[src/rtl/common_dffram_fifo_ctrl.sv]
// Synchronous FIFO controller over a flip-flop storage array with asynchronous read.
// Optional same-cycle empty bypass is compiled in with COMMON_DFFRAM_FIFO_CTRL_BYPASS_EN.
module common_dffram_fifo_ctrl #(
    parameter int DATA_WIDTH = 1,
    parameter int ADDR_WIDTH = 1
) (
    input  logic                  clk,
    input  logic                  reset,
    input  logic                  flush,
    input  logic                  s_valid,
    output logic                  s_ready,
    input  logic [DATA_WIDTH-1:0] s_data,
    output logic                  m_valid,
    input  logic                  m_ready,
    output logic [DATA_WIDTH-1:0] m_data,
    output logic [ADDR_WIDTH:0]   count
);

    localparam int DEPTH = 1 << ADDR_WIDTH;
    localparam logic [ADDR_WIDTH:0] PTR_ONE = 1;

    logic [DATA_WIDTH-1:0] storage [DEPTH];
    logic [ADDR_WIDTH:0]   wr_ptr;
    logic [ADDR_WIDTH:0]   rd_ptr;
    logic [ADDR_WIDTH-1:0] wr_addr;
    logic [ADDR_WIDTH-1:0] rd_addr;

    logic empty;
    logic full;
    logic push;
    logic pop;
    logic bypass_take;
    logic wr_en;
    logic rd_adv;

    assign wr_addr = wr_ptr[ADDR_WIDTH-1:0];
    assign rd_addr = rd_ptr[ADDR_WIDTH-1:0];

    // The extra pointer MSB distinguishes full from empty when the indices match.
    assign empty = (wr_ptr == rd_ptr);
    assign full  = (wr_addr == rd_addr) && (wr_ptr[ADDR_WIDTH] != rd_ptr[ADDR_WIDTH]);

    assign s_ready = !full;
    assign push    = s_valid & s_ready;

`ifdef COMMON_DFFRAM_FIFO_CTRL_BYPASS_EN
    logic bypass_active;

    // An empty FIFO forwards the producer straight to the consumer.
    assign bypass_active = empty & !flush;
    assign m_valid       = bypass_active ? s_valid : !empty;
    assign m_data        = bypass_active ? s_data  : storage[rd_addr];
    assign bypass_take   = bypass_active & s_valid & m_ready;
`else
    assign m_valid     = !empty;
    assign m_data      = storage[rd_addr];
    assign bypass_take = 1'b0;
`endif

    assign pop    = m_valid & m_ready;
    assign wr_en  = push & !bypass_take;
    assign rd_adv = pop & !empty;

    assign count = wr_ptr - rd_ptr;

    // NOTE: sequential state uses non-blocking assignments so every register samples pre-edge values.
    always_ff @(posedge clk) begin
        if (reset) begin
            wr_ptr <= '0;
            rd_ptr <= '0;
        end else if (flush) begin
            rd_ptr <= wr_ptr;
        end else begin
            if (wr_en) begin
                wr_ptr <= wr_ptr + PTR_ONE;
            end
            if (rd_adv) begin
                rd_ptr <= rd_ptr + PTR_ONE;
            end
        end
    end

    // NOTE: storage is reset deliberately so m_data reads as zero after reset; it costs a reset net per bit.
    always_ff @(posedge clk) begin
        if (reset) begin
            for (int i = 0; i < DEPTH; i++) begin
                storage[i] <= '0;
            end
        end else if (wr_en && !flush) begin
            storage[wr_addr] <= s_data;
        end
    end

endmodule

[config.mk]
export PLATFORM = ihp-sg13g2
export DESIGN_NAME = common_dffram_fifo_ctrl
export DESIGN_NICKNAME = d
export VERILOG_FILES = /design/src/rtl/common_dffram_fifo_ctrl.sv
export SDC_FILE = /design/constraint.sdc
export NUM_CORES = 1
export LEC_CHECK = 0
export BUFFER_PORTS_ARGS = -buffer_cell sg13g2_buf_4
export CORE_AREA = 24 24 87 90
export CTS_BUF_LIST = sg13g2_buf_16
export DETAILED_ROUTE_END_ITERATION = 8
export DIE_AREA = 0 0 111 114
export GPL_TIMING_DRIVEN = 0
export SLEW_MARGIN = 10
export SYNTH_ARGS = -nofsm -noshare
export SYNTH_HDL_FRONTEND = slang
export SYNTH_SLANG_ARGS = --single-unit
[constraint.sdc]
create_clock -name clk -period 0.9 [get_ports clk]
set_input_delay 0.135 -clock clk [delete_from_list [all_inputs] [get_ports clk]]
set_output_delay 0.135 -clock clk [all_outputs]
set_load 0.02 [all_outputs]
* Word-level counts from Yosys, hierarchy flattened
Memory sizes are Yosys's and may differ from the RTL's. A register that Yosys moved wholly into a read port is not among the register bits.
Cells that the tools add are included.
** Storage, ports and cells
- Register bits :: 4
- Memory bits (writable) :: 2
- Bits of input ports :: 6
- Output and inout port bits :: 5
- Logic and storage cells :: 33
- Memories kept :: 1
** Operators by class
- Add/subtract/negate cells :: 3
- Eq/ne operators :: 3
- Mux-type cells :: 12
- Bitwise operators :: 4
- Reduce and logical (&&, ||, !) cells :: 8
** Memory list
- storage :: words 2, width 1, read ports 1, clocked after Yosys merged registers in 1, wr ports 2, RTL line 22 : logic [DATA_WIDTH-1:0] storage [DEPTH];
** Operators by type and width (count)
- 1-bit 2-to-1 mux :: 10
- 2-bit by 1-bit adder with 2-bit output, second input constant :: 2
- 2-bit 2-to-1 mux :: 2
- 1-bit bitwise AND :: 3
- 1-bit logical NOT :: 3
- 2-bit == test :: 1
- 1-bit logical AND :: 2
- 2-bit AND reduction :: 1
- 2-bit nonzero test :: 1
- 2-bit subtractor :: 1
- 1-bit == test :: 1
- 1-bit inequality test :: 1
- 1-bit inverter :: 1
- 1-bit OR reduction :: 1

* Depth between registers and ports, before layout
Gate-level depths: netlist (run 1).
- Word-level depth :: 10
- Mapped depth :: 5
- Gate-level depth less buffers :: 4

* Worst setup path before layout (run 1)
No wires, ideal clock.
- Kind :: flip-flop to flip-flop
- Start point :: reg wr_ptr[1]
- End point :: mem storage[0]
- Library setup time :: 122 ps
- Data arrival time :: 656 ps
- Data required time :: 778 ps
- Slack :: 122 ps
- Stages on the path, launching flop included :: 4
- Buffers on the path :: 0
- Clock period less this slack :: 778 ps
- Cell sequence :: dfrbpq_1 -> xnor2_1 -> o21ai_1 -> mux2_1
** RTL lines
- from (decl) :: RTL line 23 : logic [ADDR_WIDTH:0] wr_ptr;
- from (signal assigned) :: RTL line 75 : wr_ptr <= wr_ptr + PTR_ONE;
- to (decl) :: RTL line 22

==> results.md, run 1 <==
- The congestion estimate from routability-driven global placement came to roughly 0.47.
- Setup violations remaining at the end of the flow were counted as 0.
- Combinational logic is responsible for 12.7% of the overall power.
- In the routed layout, each cell is associated on average with a via count of 5.21.
- The pin count of the biggest net entering global routing is 9.
- The startpoint of the worst hold path is reset.
- From bottom edge to top edge, the die measures roughly 110 um.
- OpenSTA, run right after detailed placement, puts the worst setup slack at -37.0 ps.
- The clock period minus worst slack is ~900 ps.
- For this run, the number of Yosys warnings is 1.
- The nature of the critical path endpoint is a flip-flop.
- Timing would allow up to approximately 1100 MHz.
- Setup repair after global routing could not meet its margin everywhere.
- VDD sags by at most slightly above 6 mV.
- The data required time at the worst endpoint is 900 ps.
- The global-route Metal3 utilization is under 10%.
- The power share of the clock group is between 40 and 50%.
- The average wire per standard cell is ~20 um.
- The standard-cell row count is 16.
- The endpoint identified for the worst register-to-register timing path is storage[0].
- The global-route congestion overflow total is 0.
- The violation count after the first detailed-routing iteration is 18.
- The clock transition at the registers of the reported paths is roughly 20 ps.
- The first global-routing pass estimated between 2000 and 3000 um of wire.
- TritonCTS built the clock tree.
- The switching portion of total power is between 15 and 20%.
- Across all register-to-register paths, the minimum setup slack is roughly 0.22 ps.
- The transition time at the pin with the least slew margin is about 190 ps.
- For this run, the leading register cell type out of synthesis is sg13g2_dfrbpq_1.
- In the post-synthesis netlist, the biggest area contributors are sg13g2_dfrbpq_1 (45%), sg13g2_xnor2_1 (7.6%), sg13g2_a21oi_1 (5.9%).
- Along the worst path, the maximum fanout reaches 4.
- Measured against its own limit, the worst slew margin works out to 92.2%.
- The standard cell area after detailed placement is 962 um2.
- The path class of the tightest hold or removal check is in -> reg.
- The count of H-tree levels built during CTS is 1.
- The worst setup path is launched from a flip-flop.
- Per report_power, the sequential group accounts for 37.4% of the total.
- The x dimension of the die is 111 um.
- In the final layout, the share of cells above drive strength 1 is 28.0%.
- The first detailed-routing pass ran for 4 iterations.
- Internal power comes to slightly above 1 mW.
- The longest clock path from root to sink contains 2 buffers.
- The flow ran to the end, and the final reports show no timing, DRC or antenna violations.
- The worst flop-to-flop path startpoint is rd_ptr[1].
- The class of the most critical setup path is reg -> reg.
- The analysis attributes to cell leakage a power of ~170 nW.
- The detailed router placed between 400 and 500 vias in this run.
- The top cell type by area accounts for about 45% of the synthesized area.
- Clock latency on the worst-skew pair, taken at its later pin, is between 100 and 150 ps.
- After synthesis, flip-flops and latches occupy approximately 45% of the total area.
- In the global route stage, Metal2 resource usage came out at 5.44%.
- The summed instance area of the synthesized netlist is between 700 and 800 um2.
- The max-fanout violation count is 0.
- The mean post-synth cell area is 15.6 um2.
- In the global route stage, overall resource usage came out at under 10%.
- The hold violation count in the final report came to 0.
- Counting the buffers created by CTS gives 3.
- The number of antenna violations at the first check in global routing came to 0.
- The number of global-route vias before repair came to ~380.
- The clock net in this run drives a total of 7 sinks.
- Counting cells, the worst reg-to-reg path comes to 4.
- The die covers 12700 um2.
- Buffers placed on the I/O ports in this run total 10.
- The number of slew-limit violations in the final report is 0.
- The root cell of the clock tree is sg13g2_buf_16.
- The HPWL after detailed placement is approximately 1300 um.
- For the final routed database, the setup TNS stands at 0 ps.
- The post-synthesis to final-layout area growth is 60.9%.
- The Metal4 capacity usage during global routing is 0%.
- In this run the remaining antenna-violating nets after routing total 0.
- 0 antenna diodes ended up in the layout.
- The tool flagged a number of max-cap violations equal to 0.
- The ratio of total power to cell area is 986 nW/um2.
- After global routing, the most crowded layer is Metal2.
- The post-synthesis sequential element count is 7.
- The initial utilization of the core area, before any placement, comes to about a fifth.
- Synthesis produced a netlist whose cell count is between 40 and 50.
- The power dissipated by switching net loads is 0.202 mW.
- Synthesis instantiated 20 different standard cells from the library.
- The total wire length is about 1700 um.
- The largest total area in the synthesized netlist belongs to sg13g2_dfrbpq_1.
- The number of remaining DRC errors is 0.
- The inserted tap cell count is 0.
- The core region is between 3000 and 4000 um2.
- Once layout is done, the placed cells without fillers occupy between 1000 and 1500 um2.
- The final-stage net count is ~90.
- After synthesis, the most frequently instantiated cells are sg13g2_dfrbpq_1 (7), sg13g2_a21oi_1 (5), sg13g2_nand2b_1 (4), sg13g2_nor2_1 (4), sg13g2_xnor2_1 (4).
- The arrival time of data at the critical path endpoint is approximately 900 ps.
- For hold timing, the worst endpoint is storage[1].
- The instance count along the most critical hold path is 2.
- In the post-route analysis, the smallest setup slack over all paths is 0.218 ps.
- In this run the count of I/O pins placed on the die edge is 11.
- Yosys instantiated no cell more often than sg13g2_dfrbpq_1.
- The worst clock skew is around 0.46 ps.
- In the finished design, the share of the clock period the worst path needs comes to roughly 100%.
[power groups by stage]
stage	sequential [mW]	combinational [mW]	clock, mW
6_report	0.455	0.154	0.606
5_1_grt	0.456	0.167	0.625
4_1_cts	0.454	0.135	0.615
3_5_place_dp	0.454	0.129	0
3_3_place_gp	0.453	0.123	0
2_1_floorplan	0.451	0.0691	0
[cell usage in the layout, fill, tap and decap left out, types with 3 or more instances in the layout]
master	count
sg13g2_dfrbpq_2	4
sg13g2_buf_4	9
sg13g2_o21ai_1	3
sg13g2_nor2_1	3
sg13g2_a21oi_1	5
sg13g2_nand2b_1	4
sg13g2_dfrbpq_1	3
sg13g2_inv_1	4
sg13g2_buf_16	3
sg13g2_tiehi	7
sg13g2_xnor2_1	4
sg13g2_buf_1	13
[worst max-delay path, cell delays in order, from the launching register on]
cell and delay (ps):
sg13g2_dfrbpq_2 190, sg13g2_xnor2_1 150, sg13g2_buf_1 100, sg13g2_o21ai_1 140, sg13g2_mux2_1 190
[logic make-up after synthesis]
group,synth area share [%]
flops,44.8
other cells,0.948
simple gates,20.4
compound gates,16.3
xor+xnor,9.48
buf+inv,3.32
mux,4.74
[repair_timing]
action | 4_1_cts | 5_1_grt
setup endpoints to repair | 4 | 7
resized for setup | 7 | 4
endpoints found under the hold margin | 0 | 0
hold buffers | 0 | 0
pin swaps | 2 | 6
setup buffers | 3 | 10
[stage by stage]
step / util (%) / hold slack [ps] / power (mW) / std cells
after floorplan: - / 185 / 0.520 / 55
after global placement: 25.1 / 295 / 0.576 / 65
after detailed placement: 25.3 / 293 / 0.582 / 66
after CTS: 30.0 / 166 / 1.20 / 72
after global routing: 32.4 / 170 / 1.25 / 82
final: 32.4 / 169 / 1.22 / 82
[how the worst max path moves through the flow]
stage	startpoint	end	cells after the start	slack, ps
after floorplan	wr_ptr[1]	storage[0]	3	120
after global placement	wr_ptr[1]	storage[1]	4	30
after detailed placement	rd_ptr[0]	count[1]	5	-40
after CTS	wr_ptr[0]	s_ready	3	0.2
after global routing	rd_ptr[1]	storage[0]	4	-80
final	rd_ptr[1]	storage[0]	4	0.2
[metal layers]
layer	routed length, um	vias to the layer above
Metal1	-	229
Metal2	969	196
Metal3	707	2
Metal4	4	0
Metal5	0	-
[final cells by class]
type,instances,area [um2]
Clock buffer,3,136
Clock inverter,1,5.44
Fill cell,258,2570
Inverter,3,16.3
Multi-Input combinational cell,37,401
Sequential cell,7,350
Tie cell,7,50.8
Timing Repair Buffer,24,272
No activity file was read; power rests on OpenSTA's default activity.
==> run 2: changes to the inputs <==
--- a/config.mk
+++ b/config.mk
@@ -7,9 +7,10 @@
 export LEC_CHECK = 0
 export BUFFER_PORTS_ARGS = -buffer_cell sg13g2_buf_4
-export CORE_AREA = 24 24 87 90
+export CORE_AREA = 18 18 81 84
 export CTS_BUF_LIST = sg13g2_buf_16
 export DETAILED_ROUTE_END_ITERATION = 8
-export DIE_AREA = 0 0 111 114
+export DIE_AREA = 0 0 99 102
 export GPL_TIMING_DRIVEN = 0
+export SETUP_SLACK_MARGIN = 0.02
 export SLEW_MARGIN = 10
 export SYNTH_ARGS = -nofsm -noshare
==> constraint.sdc (replaced) <==
create_clock -name clk -period 0.9 [get_ports clk]
set_input_delay 0.135 -clock clk [delete_from_list [all_inputs] [get_ports clk]]
set_output_delay 0.135 -clock clk [all_outputs]
set_load 0.005 [all_outputs]
==> results.md, run 2 (same netlist as run 1, synthesis figures left out) <==
- The nature of the critical path endpoint is a flip-flop.
- The filler cells instantiated in the layout total ~280.
- The TritonCTS clock tree is built.
- Summing internal, switching and leakage power gives 1.18 mW.
- The ratio of routed vias to standard cells is ~5.
- Dividing the detail-routed wire length by the instance count gives approximately 19 um.
- The final-stage net count is 80.
- The area growth from synthesis to layout is 50.5%.
- Headroom to the max-slew limit came out at about 93%.
- The repair_antennas step left the layout with diodes totalling 0.
- Once the floorplan was initialized, standard cells occupied between 10% and 20% of the core.
- The number of antenna violations at the first check in global routing is 0.
- The max-fanout violation count is 0.
- Prior to clock tree synthesis, the placed netlist has a worst setup slack of -13.2 ps.
- The flow ran to the end, and the final reports show no timing, DRC or antenna violations.
- The leakage dissipation is between 150 and 200 nW.
- For this run, design rule violations remaining after detail routing come to 0.
- Setup repair after global routing could not meet its margin everywhere.
- The standard cell area after detailed placement is between 900 and 1000 um2.
- The maximum clock frequency is 1160 MHz.
- Counting instances, the worst hold path has a depth of 2.
- The final layout contains routed wiring with a total length of between 1000 and 1500 um.
- Entering global routing, the biggest net connects 9 pins.
- The arrival time of data at the critical path endpoint is 860 ps.
- The root cell of the clock tree is sg13g2_buf_16.
- The post-route cell area is around 1200 um2.
- The routed length on Metal2 is 832 um.
- The x dimension of the die is 99 um.
- From bottom edge to top edge, the die measures around 100 um.
- The element type at the critical path start is a flip-flop.
- The total vias in the final route is 368.
- The ratio of total power to cell area is between 1000 and 1500 nW/um2.
- Measured in cells, the most critical reg-to-reg path has a length of 4.
- The fraction of layout instances using a drive strength above 1 is between 30% and 40%.
- The worst reg-to-reg setup slack is between 30 and 40 ps.
- Clock tree synthesis found a total of 7 sinks.
- The clock transition at the registers of the reported paths is about 20 ps.
- The total of endpoints with negative setup slack in the final report is 0.
- The inserted tap cell count is 0.
- The maximum count of clock buffers along a single path is 2.
- Summed over all layers, the global routing overflow is 0.
- The HPWL after detailed placement is ~1100 um.
- The slowest library cell on the worst path is sg13g2_dfrbpq_2.
- The number of global-route vias before repair is between 300 and 400.
- The number of slew-limit violations in the final report was 0.
- The region available for standard cell placement spans roughly 4000 um2.
- For this run, the total global-route usage over all layers was measured as under 10%.
- The worst clock skew is approximately 0.26 ps.
- Walking the worst path, the cells encountered are xnor2_1, buf_2, o21ai_1, mux2_1.
- The library cell used most frequently in the layout, excluding fill and tap cells, is sg13g2_buf_4.
- The top fanout value on the critical path is 4.
- In this run, CTS created clock tree buffers numbering 3.
- Input and output buffers added on the ports amount to 10.
- The count of H-tree levels built during CTS is 1.
- The die area is about 10000 um2.
- The first global-routing pass estimated 2290 um of wire.
- The first TritonRoute pass finished after 5 iterations.
- The routed length on Metal4 is 10 um.
- The clock period minus worst slack is between 800 and 900 ps.
- The worst register-to-register path ends at storage[0].
- Routability-driven placement finished with a final weighted congestion of 0.452.
- The final worst-path cycle share is approximately 96%.
- In this run the critical register-to-register path is launched from wr_ptr[1].
- The later pin in the worst-skew pair is clocked with a latency of roughly 120 ps.
- The delay of the slowest critical-path stage is roughly 200 ps.
- The type of the most critical hold path is in -> reg.
- For the worst setup path, the data required time is about 900 ps.
- The hold violation count in the final report came to 0.
- The transition time at the pin with the least slew margin is ~180 ps.
- The detail route stage leaves a number of antenna-violating nets equal to 0.
- The worst hold path endpoint is storage[1].
- The startpoint of the worst hold path is reset.
- The detailed router finished its first iteration with 14 violations.
- The worst IR drop on VDD is between 5 and 6 mV.
- The final critical-path setup slack is approximately 38 ps.
- By startpoint and endpoint, the worst setup path is classified as reg -> reg.
- In this run the count of I/O pins placed on the die edge is 11.
- After routing, the total negative slack on setup checks comes to 0 ps.
- The Metal3 wire length is roughly 560 um.
- The initialized floorplan defines 17 standard-cell rows.
- In the layout the commonest cells are sg13g2_buf_4 (10), sg13g2_tiehi (7), sg13g2_a21oi_1 (5).
- The max capacitance violation total is 0.
-- run 2: changes by cell type in the layout (fill, tap and decap cells not counted), sizes merged --
| cell | previous run | this run |
|---|---|---|
| buf | 27 | 18 |
-- run 2: metal layers --
layer,global-route usage (%),vias up,share of wire [%]
Metal5,0,-,0
Metal4,0,0,0.71
Metal3,3.16,2,40
Metal2,5.64,155,59
Metal1,-,211,-
-- run 2: per-stage QoR --
step	utilization [%]	hold slack (ps)	cells
after CTS	28.3	169	71
after detailed placement	24.0	294	66
after global placement	23.8	294	65
final	28.7	175	73
after floorplan	-	185	55
after global routing	28.7	184	73
-- run 2: worst max-delay path by stage --
| stage | from | to | slack (ps) | cells after the start |
|---|---|---|---|---|
| floorplan | wr_ptr[1] | storage[0] | 120 | 3 |
| global placement | wr_ptr[1] | storage[1] | 20 | 4 |
| detailed placement | rd_ptr[0] | count[1] | -10 | 5 |
| CTS | rd_ptr[1] | storage[0] | 20 | 4 |
| global route | wr_ptr[1] | storage[0] | -20 | 4 |
| finish | wr_ptr[1] | storage[0] | 40 | 4 |
-- run 2: repair_timing --
item,4_1_cts,5_1_grt
gates cloned,0,0
hold buffers,0,0
resized for setup,6,2
pin swaps,2,8
endpoints found under the setup margin,5,10
setup buffers,2,2
-- run 2: layout make-up --
type                    count  area (um2)  area share, %
flip-flops and latches      7         350           30.4
clock buffers               3         136           11.8
tie cells                   7        50.8           4.41
multi-input cells          37         394           34.2
clock inverters             1        5.44          0.472
repair buffers             15         200           17.3
inverters                   3        16.3           1.42
-- run 2: power by group --
group          total (mW)  switching, mW  internal, mW
logic               0.119         0.0489        0.0698
registers           0.455         0.0103         0.445
clock network       0.603          0.116         0.487
total                1.18          0.175          1.00
-- run 2: worst max-delay path, delay by kind of cell (launching register included) --
family | cells | cell delay [ps]
compound gates | 1 | 120
xor+xnor | 1 | 140
buf+inv | 1 | 110
flops | 1 | 200
mux | 1 | 180
==> run 3: changes to the inputs <==
ABC_AREA = 1   (was not set)
==> results.md, run 3 <==
- The element type at the critical path start is a flip-flop.
- The number of iterations in the first detailed-routing pass is 4.
- At the pin with the least slew margin, the transition time is between 150 and 200 ps.
- The root cell of the clock tree is sg13g2_buf_16.
- The starting density of the core is a little over a fifth.
- The floorplan step set the die width to ~99 um.
- The floorplan has 17 rows.
- Cells fill ~31% of the core in the end.
- The number of global-route vias before repair came to about 400.
- The post-synthesis to final-layout area growth is 46.4%.
- The most repeated cell in the gate-level netlist after synthesis is sg13g2_nand2_1.
- TritonCTS created 3 clock buffers.
- The average wire per standard cell is approximately 18 um.
- The wire length of the first global-routing pass is roughly 2400 um.
- Measured in cells, the most critical reg-to-reg path has a length of 6.
- In the routed layout, each cell is associated on average with a via count of between 4 and 5.
- The relative max-transition margin is between 90% and 100%.
- The delay of the slowest critical-path stage is roughly 210 ps.
- 11 I/O pins were placed.
- The core region is 4010 um2.
- The signal on the critical path passes through xnor2_1, xnor2_1, buf_4.
- The clock network latency to the later pin of the worst-skew pair is around 120 ps.
- The global-route congestion overflow total is 0.
- Based on the critical path, the design can be clocked at up to 1130 MHz.
- In this run the worst setup path terminates at count[1].
- The internal power consumption is slightly above 1 mW.
- For this block, the routed nets add up to 1600 um of wire.
- The type of the most critical hold path is in -> reg.
- Setup violations remaining at the end of the flow were counted as 0.
- The TritonCTS clock tree is built.
- The die is between 100 and 150 um tall.
- The count of warnings emitted by yosys is 1.
- The part of the Yosys area used for sequential elements is 40.2%.
- Entering global routing, the biggest net connects 7 pins.
- The instance count of the mapped netlist is 59.
- Once detail routing completed, the nets flagged for antenna violations numbered 0.
- By count the netlist is led by sg13g2_nand2_1 (11), sg13g2_dfrbpq_1 (7), sg13g2_inv_1 (6).
- The sequential share of power is about 37%.
- Setup repair after global routing could not meet its margin everywhere.
- Of the total power, the clock network draws 49.4%.
- The worst register-to-register path has a setup slack of 60 ps.
- In the global route stage, overall resource usage came out at between 2 and 2.5%.
- CTS built an H-tree with a depth of 1.
- Summed over all cells, the static leakage comes to around 180 nW.
- The hold violation count in the final report is 0.
- The cell type with the highest occurrence count on the critical path is sg13g2_xnor2_1.
- Max-cap violations in this run came to 0.
- The worst setup path is captured at an output port.
- The maximum count of clock buffers along a single path is 2.
- The analysis attributes to net switching a power of slightly above 0.2 mW.
- On the final layout, the worst hold slack is 158 ps.
- In this run the mean area of a mapped cell was between 10 and 15 um2.
- The clock transition at the registers of the reported paths is about 20 ps.
- In this run the worst path has a maximum fanout of 4.
- The class of the most critical setup path is reg -> out.
- The final RePlAce weighted congestion is 0.487.
- The worst IR drop on VDD is ~6.6 mV.
- The count of cell instances traversed by the critical path is 3.
- The violation count after the first detailed-routing iteration is 43.
- STA puts the critical path data required time at between 700 and 800 ps.
- The smallest clock period supported by the final layout is computed as slightly below 900 ps.
- Broken down by cell family, the worst path's largest delay share belongs to XOR/XNOR gates.
- Ranked by total cell area, the synthesized netlist is headed by sg13g2_dfrbpq_1 (40%), sg13g2_nand2_1 (9.4%), sg13g2_a21oi_1 (5.3%).
- The clock sink total is 7.
- The post-route netlist has about a third of its cells at a drive strength greater than 1.
- The number of slew-limit violations in the final report is 0.
- The sum of buffers and inverters on the critical path is 1.
- The largest total area in the synthesized netlist belongs to sg13g2_dfrbpq_1.
- The share of synthesized area in the top cell type comes to ~40%.
- The worst flop-to-flop path startpoint is rd_ptr[1].
- Clock skew on the completed layout was measured at about 0.31 ps.
- The max-fanout violation count came to 0.
- The final-stage net count is 95.
- The switching portion of total power is about 17%.
- The final worst-path cycle share is between 90% and 100%.
- The mapped netlist covers approximately 850 um2.
- Synthesis instantiated 17 different standard cells from the library.
- In the layout the commonest cells are sg13g2_nand2_1 (10), sg13g2_buf_4 (10), sg13g2_inv_1 (7), sg13g2_tiehi (7), sg13g2_buf_1 (7).
- The number of remaining DRC errors is 0.
- The flow inserted 0 tap cells.
- During placement, the flow inserted port buffers numbering 10.
- The ratio of total power to cell area is 986 nW/um2.
- The primary flip-flop cell chosen by synthesis mapping is sg13g2_dfrbpq_1.
- The die covers 10100 um2.
- After synthesis the netlist holds a flip-flop and latch count of 7.
- Buffers inserted to repair hold after CTS numbered 0.
- The HPWL after detailed placement is ~1200 um.
- The number of antenna violations at the first check in global routing is 0.
- The arrival time of data at the critical path endpoint is roughly 750 ps.
- The total vias in the final route is roughly 400.
- The combinational cell fraction of total power is a little over an eighth.
- The slowest stage of the critical path is the sg13g2_dfrbpq_2 cell.
- In this run the worst setup path begins at rd_ptr[1].
- In the final timing run, aggregate negative setup slack is 0 ps.
- Along the worst hold path, the cell count comes to 2.
- The run finished with clean final reports.
- 0 antenna diodes ended up in the layout.
[run 3: routing by layer]
metal	wire, um	global-route usage (%)	vias up
Metal1	-	-	243
Metal2	935	5.74	166
Metal3	664	3.64	2
Metal4	3	0	0
Metal5	0	0	-
[run 3: repair_timing]
action | CTS | global route
endpoints found under the setup margin | 11 | 10
resized for setup | 10 | 2
pin swaps | 3 | 5
setup buffers | 7 | 3
gates cloned | 0 | 0
[run 3: cells by family (layout without fill, tap and decap cells)]
kind of cell           Yosys count  in the layout  share of synthesized area (%)
flip-flops                       7              7                           40.2
AND/OR/NAND/NOR                 30             30                           30.0
buffers and inverters            7             30                           9.15
XOR/XNOR                         6              6                           10.2
multiplexers                     1              1                           2.13
AO/OA/AOI/OAI                    7              7                           7.45
other                            1              7                          0.851
[run 3: per-stage QoR]
step	power, mW	setup WS [ps]	area [um2]	cells
after floorplan	0.541	41.8	896	65
after global placement	0.604	-22.1	1040	75
after detailed placement	0.608	-277	1050	76
after CTS	1.24	17.6	1240	86
after global routing	1.28	-37.9	1250	88
final	1.23	14.5	1250	88
[run 3: worst min path at each step]
stage,start,to,slack [ps]
after floorplan,reset,wr_ptr[1],190
after global placement,reset,wr_ptr[1],280
after detailed placement,reset,wr_ptr[1],280
after CTS,reset,wr_ptr[1],160
after global routing,reset,wr_ptr[1],160
final,reset,wr_ptr[1],160
[run 3: power by group through the flow]
stage	clock, mW	sequential [mW]	combinational, mW
finish	0.608	0.459	0.164
global route	0.637	0.461	0.180
CTS	0.618	0.459	0.164
detailed placement	0	0.459	0.149
global placement	0	0.459	0.145
floorplan	0	0.457	0.0848
[run 3: cell type report]
class / count / area, um2
Inverter: 6 / 32.7
Fill cell: 282 / 2760
Clock buffer: 3 / 136
Multi-Input combinational cell: 44 / 435
Clock inverter: 1 / 5.44
Tie cell: 7 / 50.8
Sequential cell: 7 / 350
Timing Repair Buffer: 20 / 238
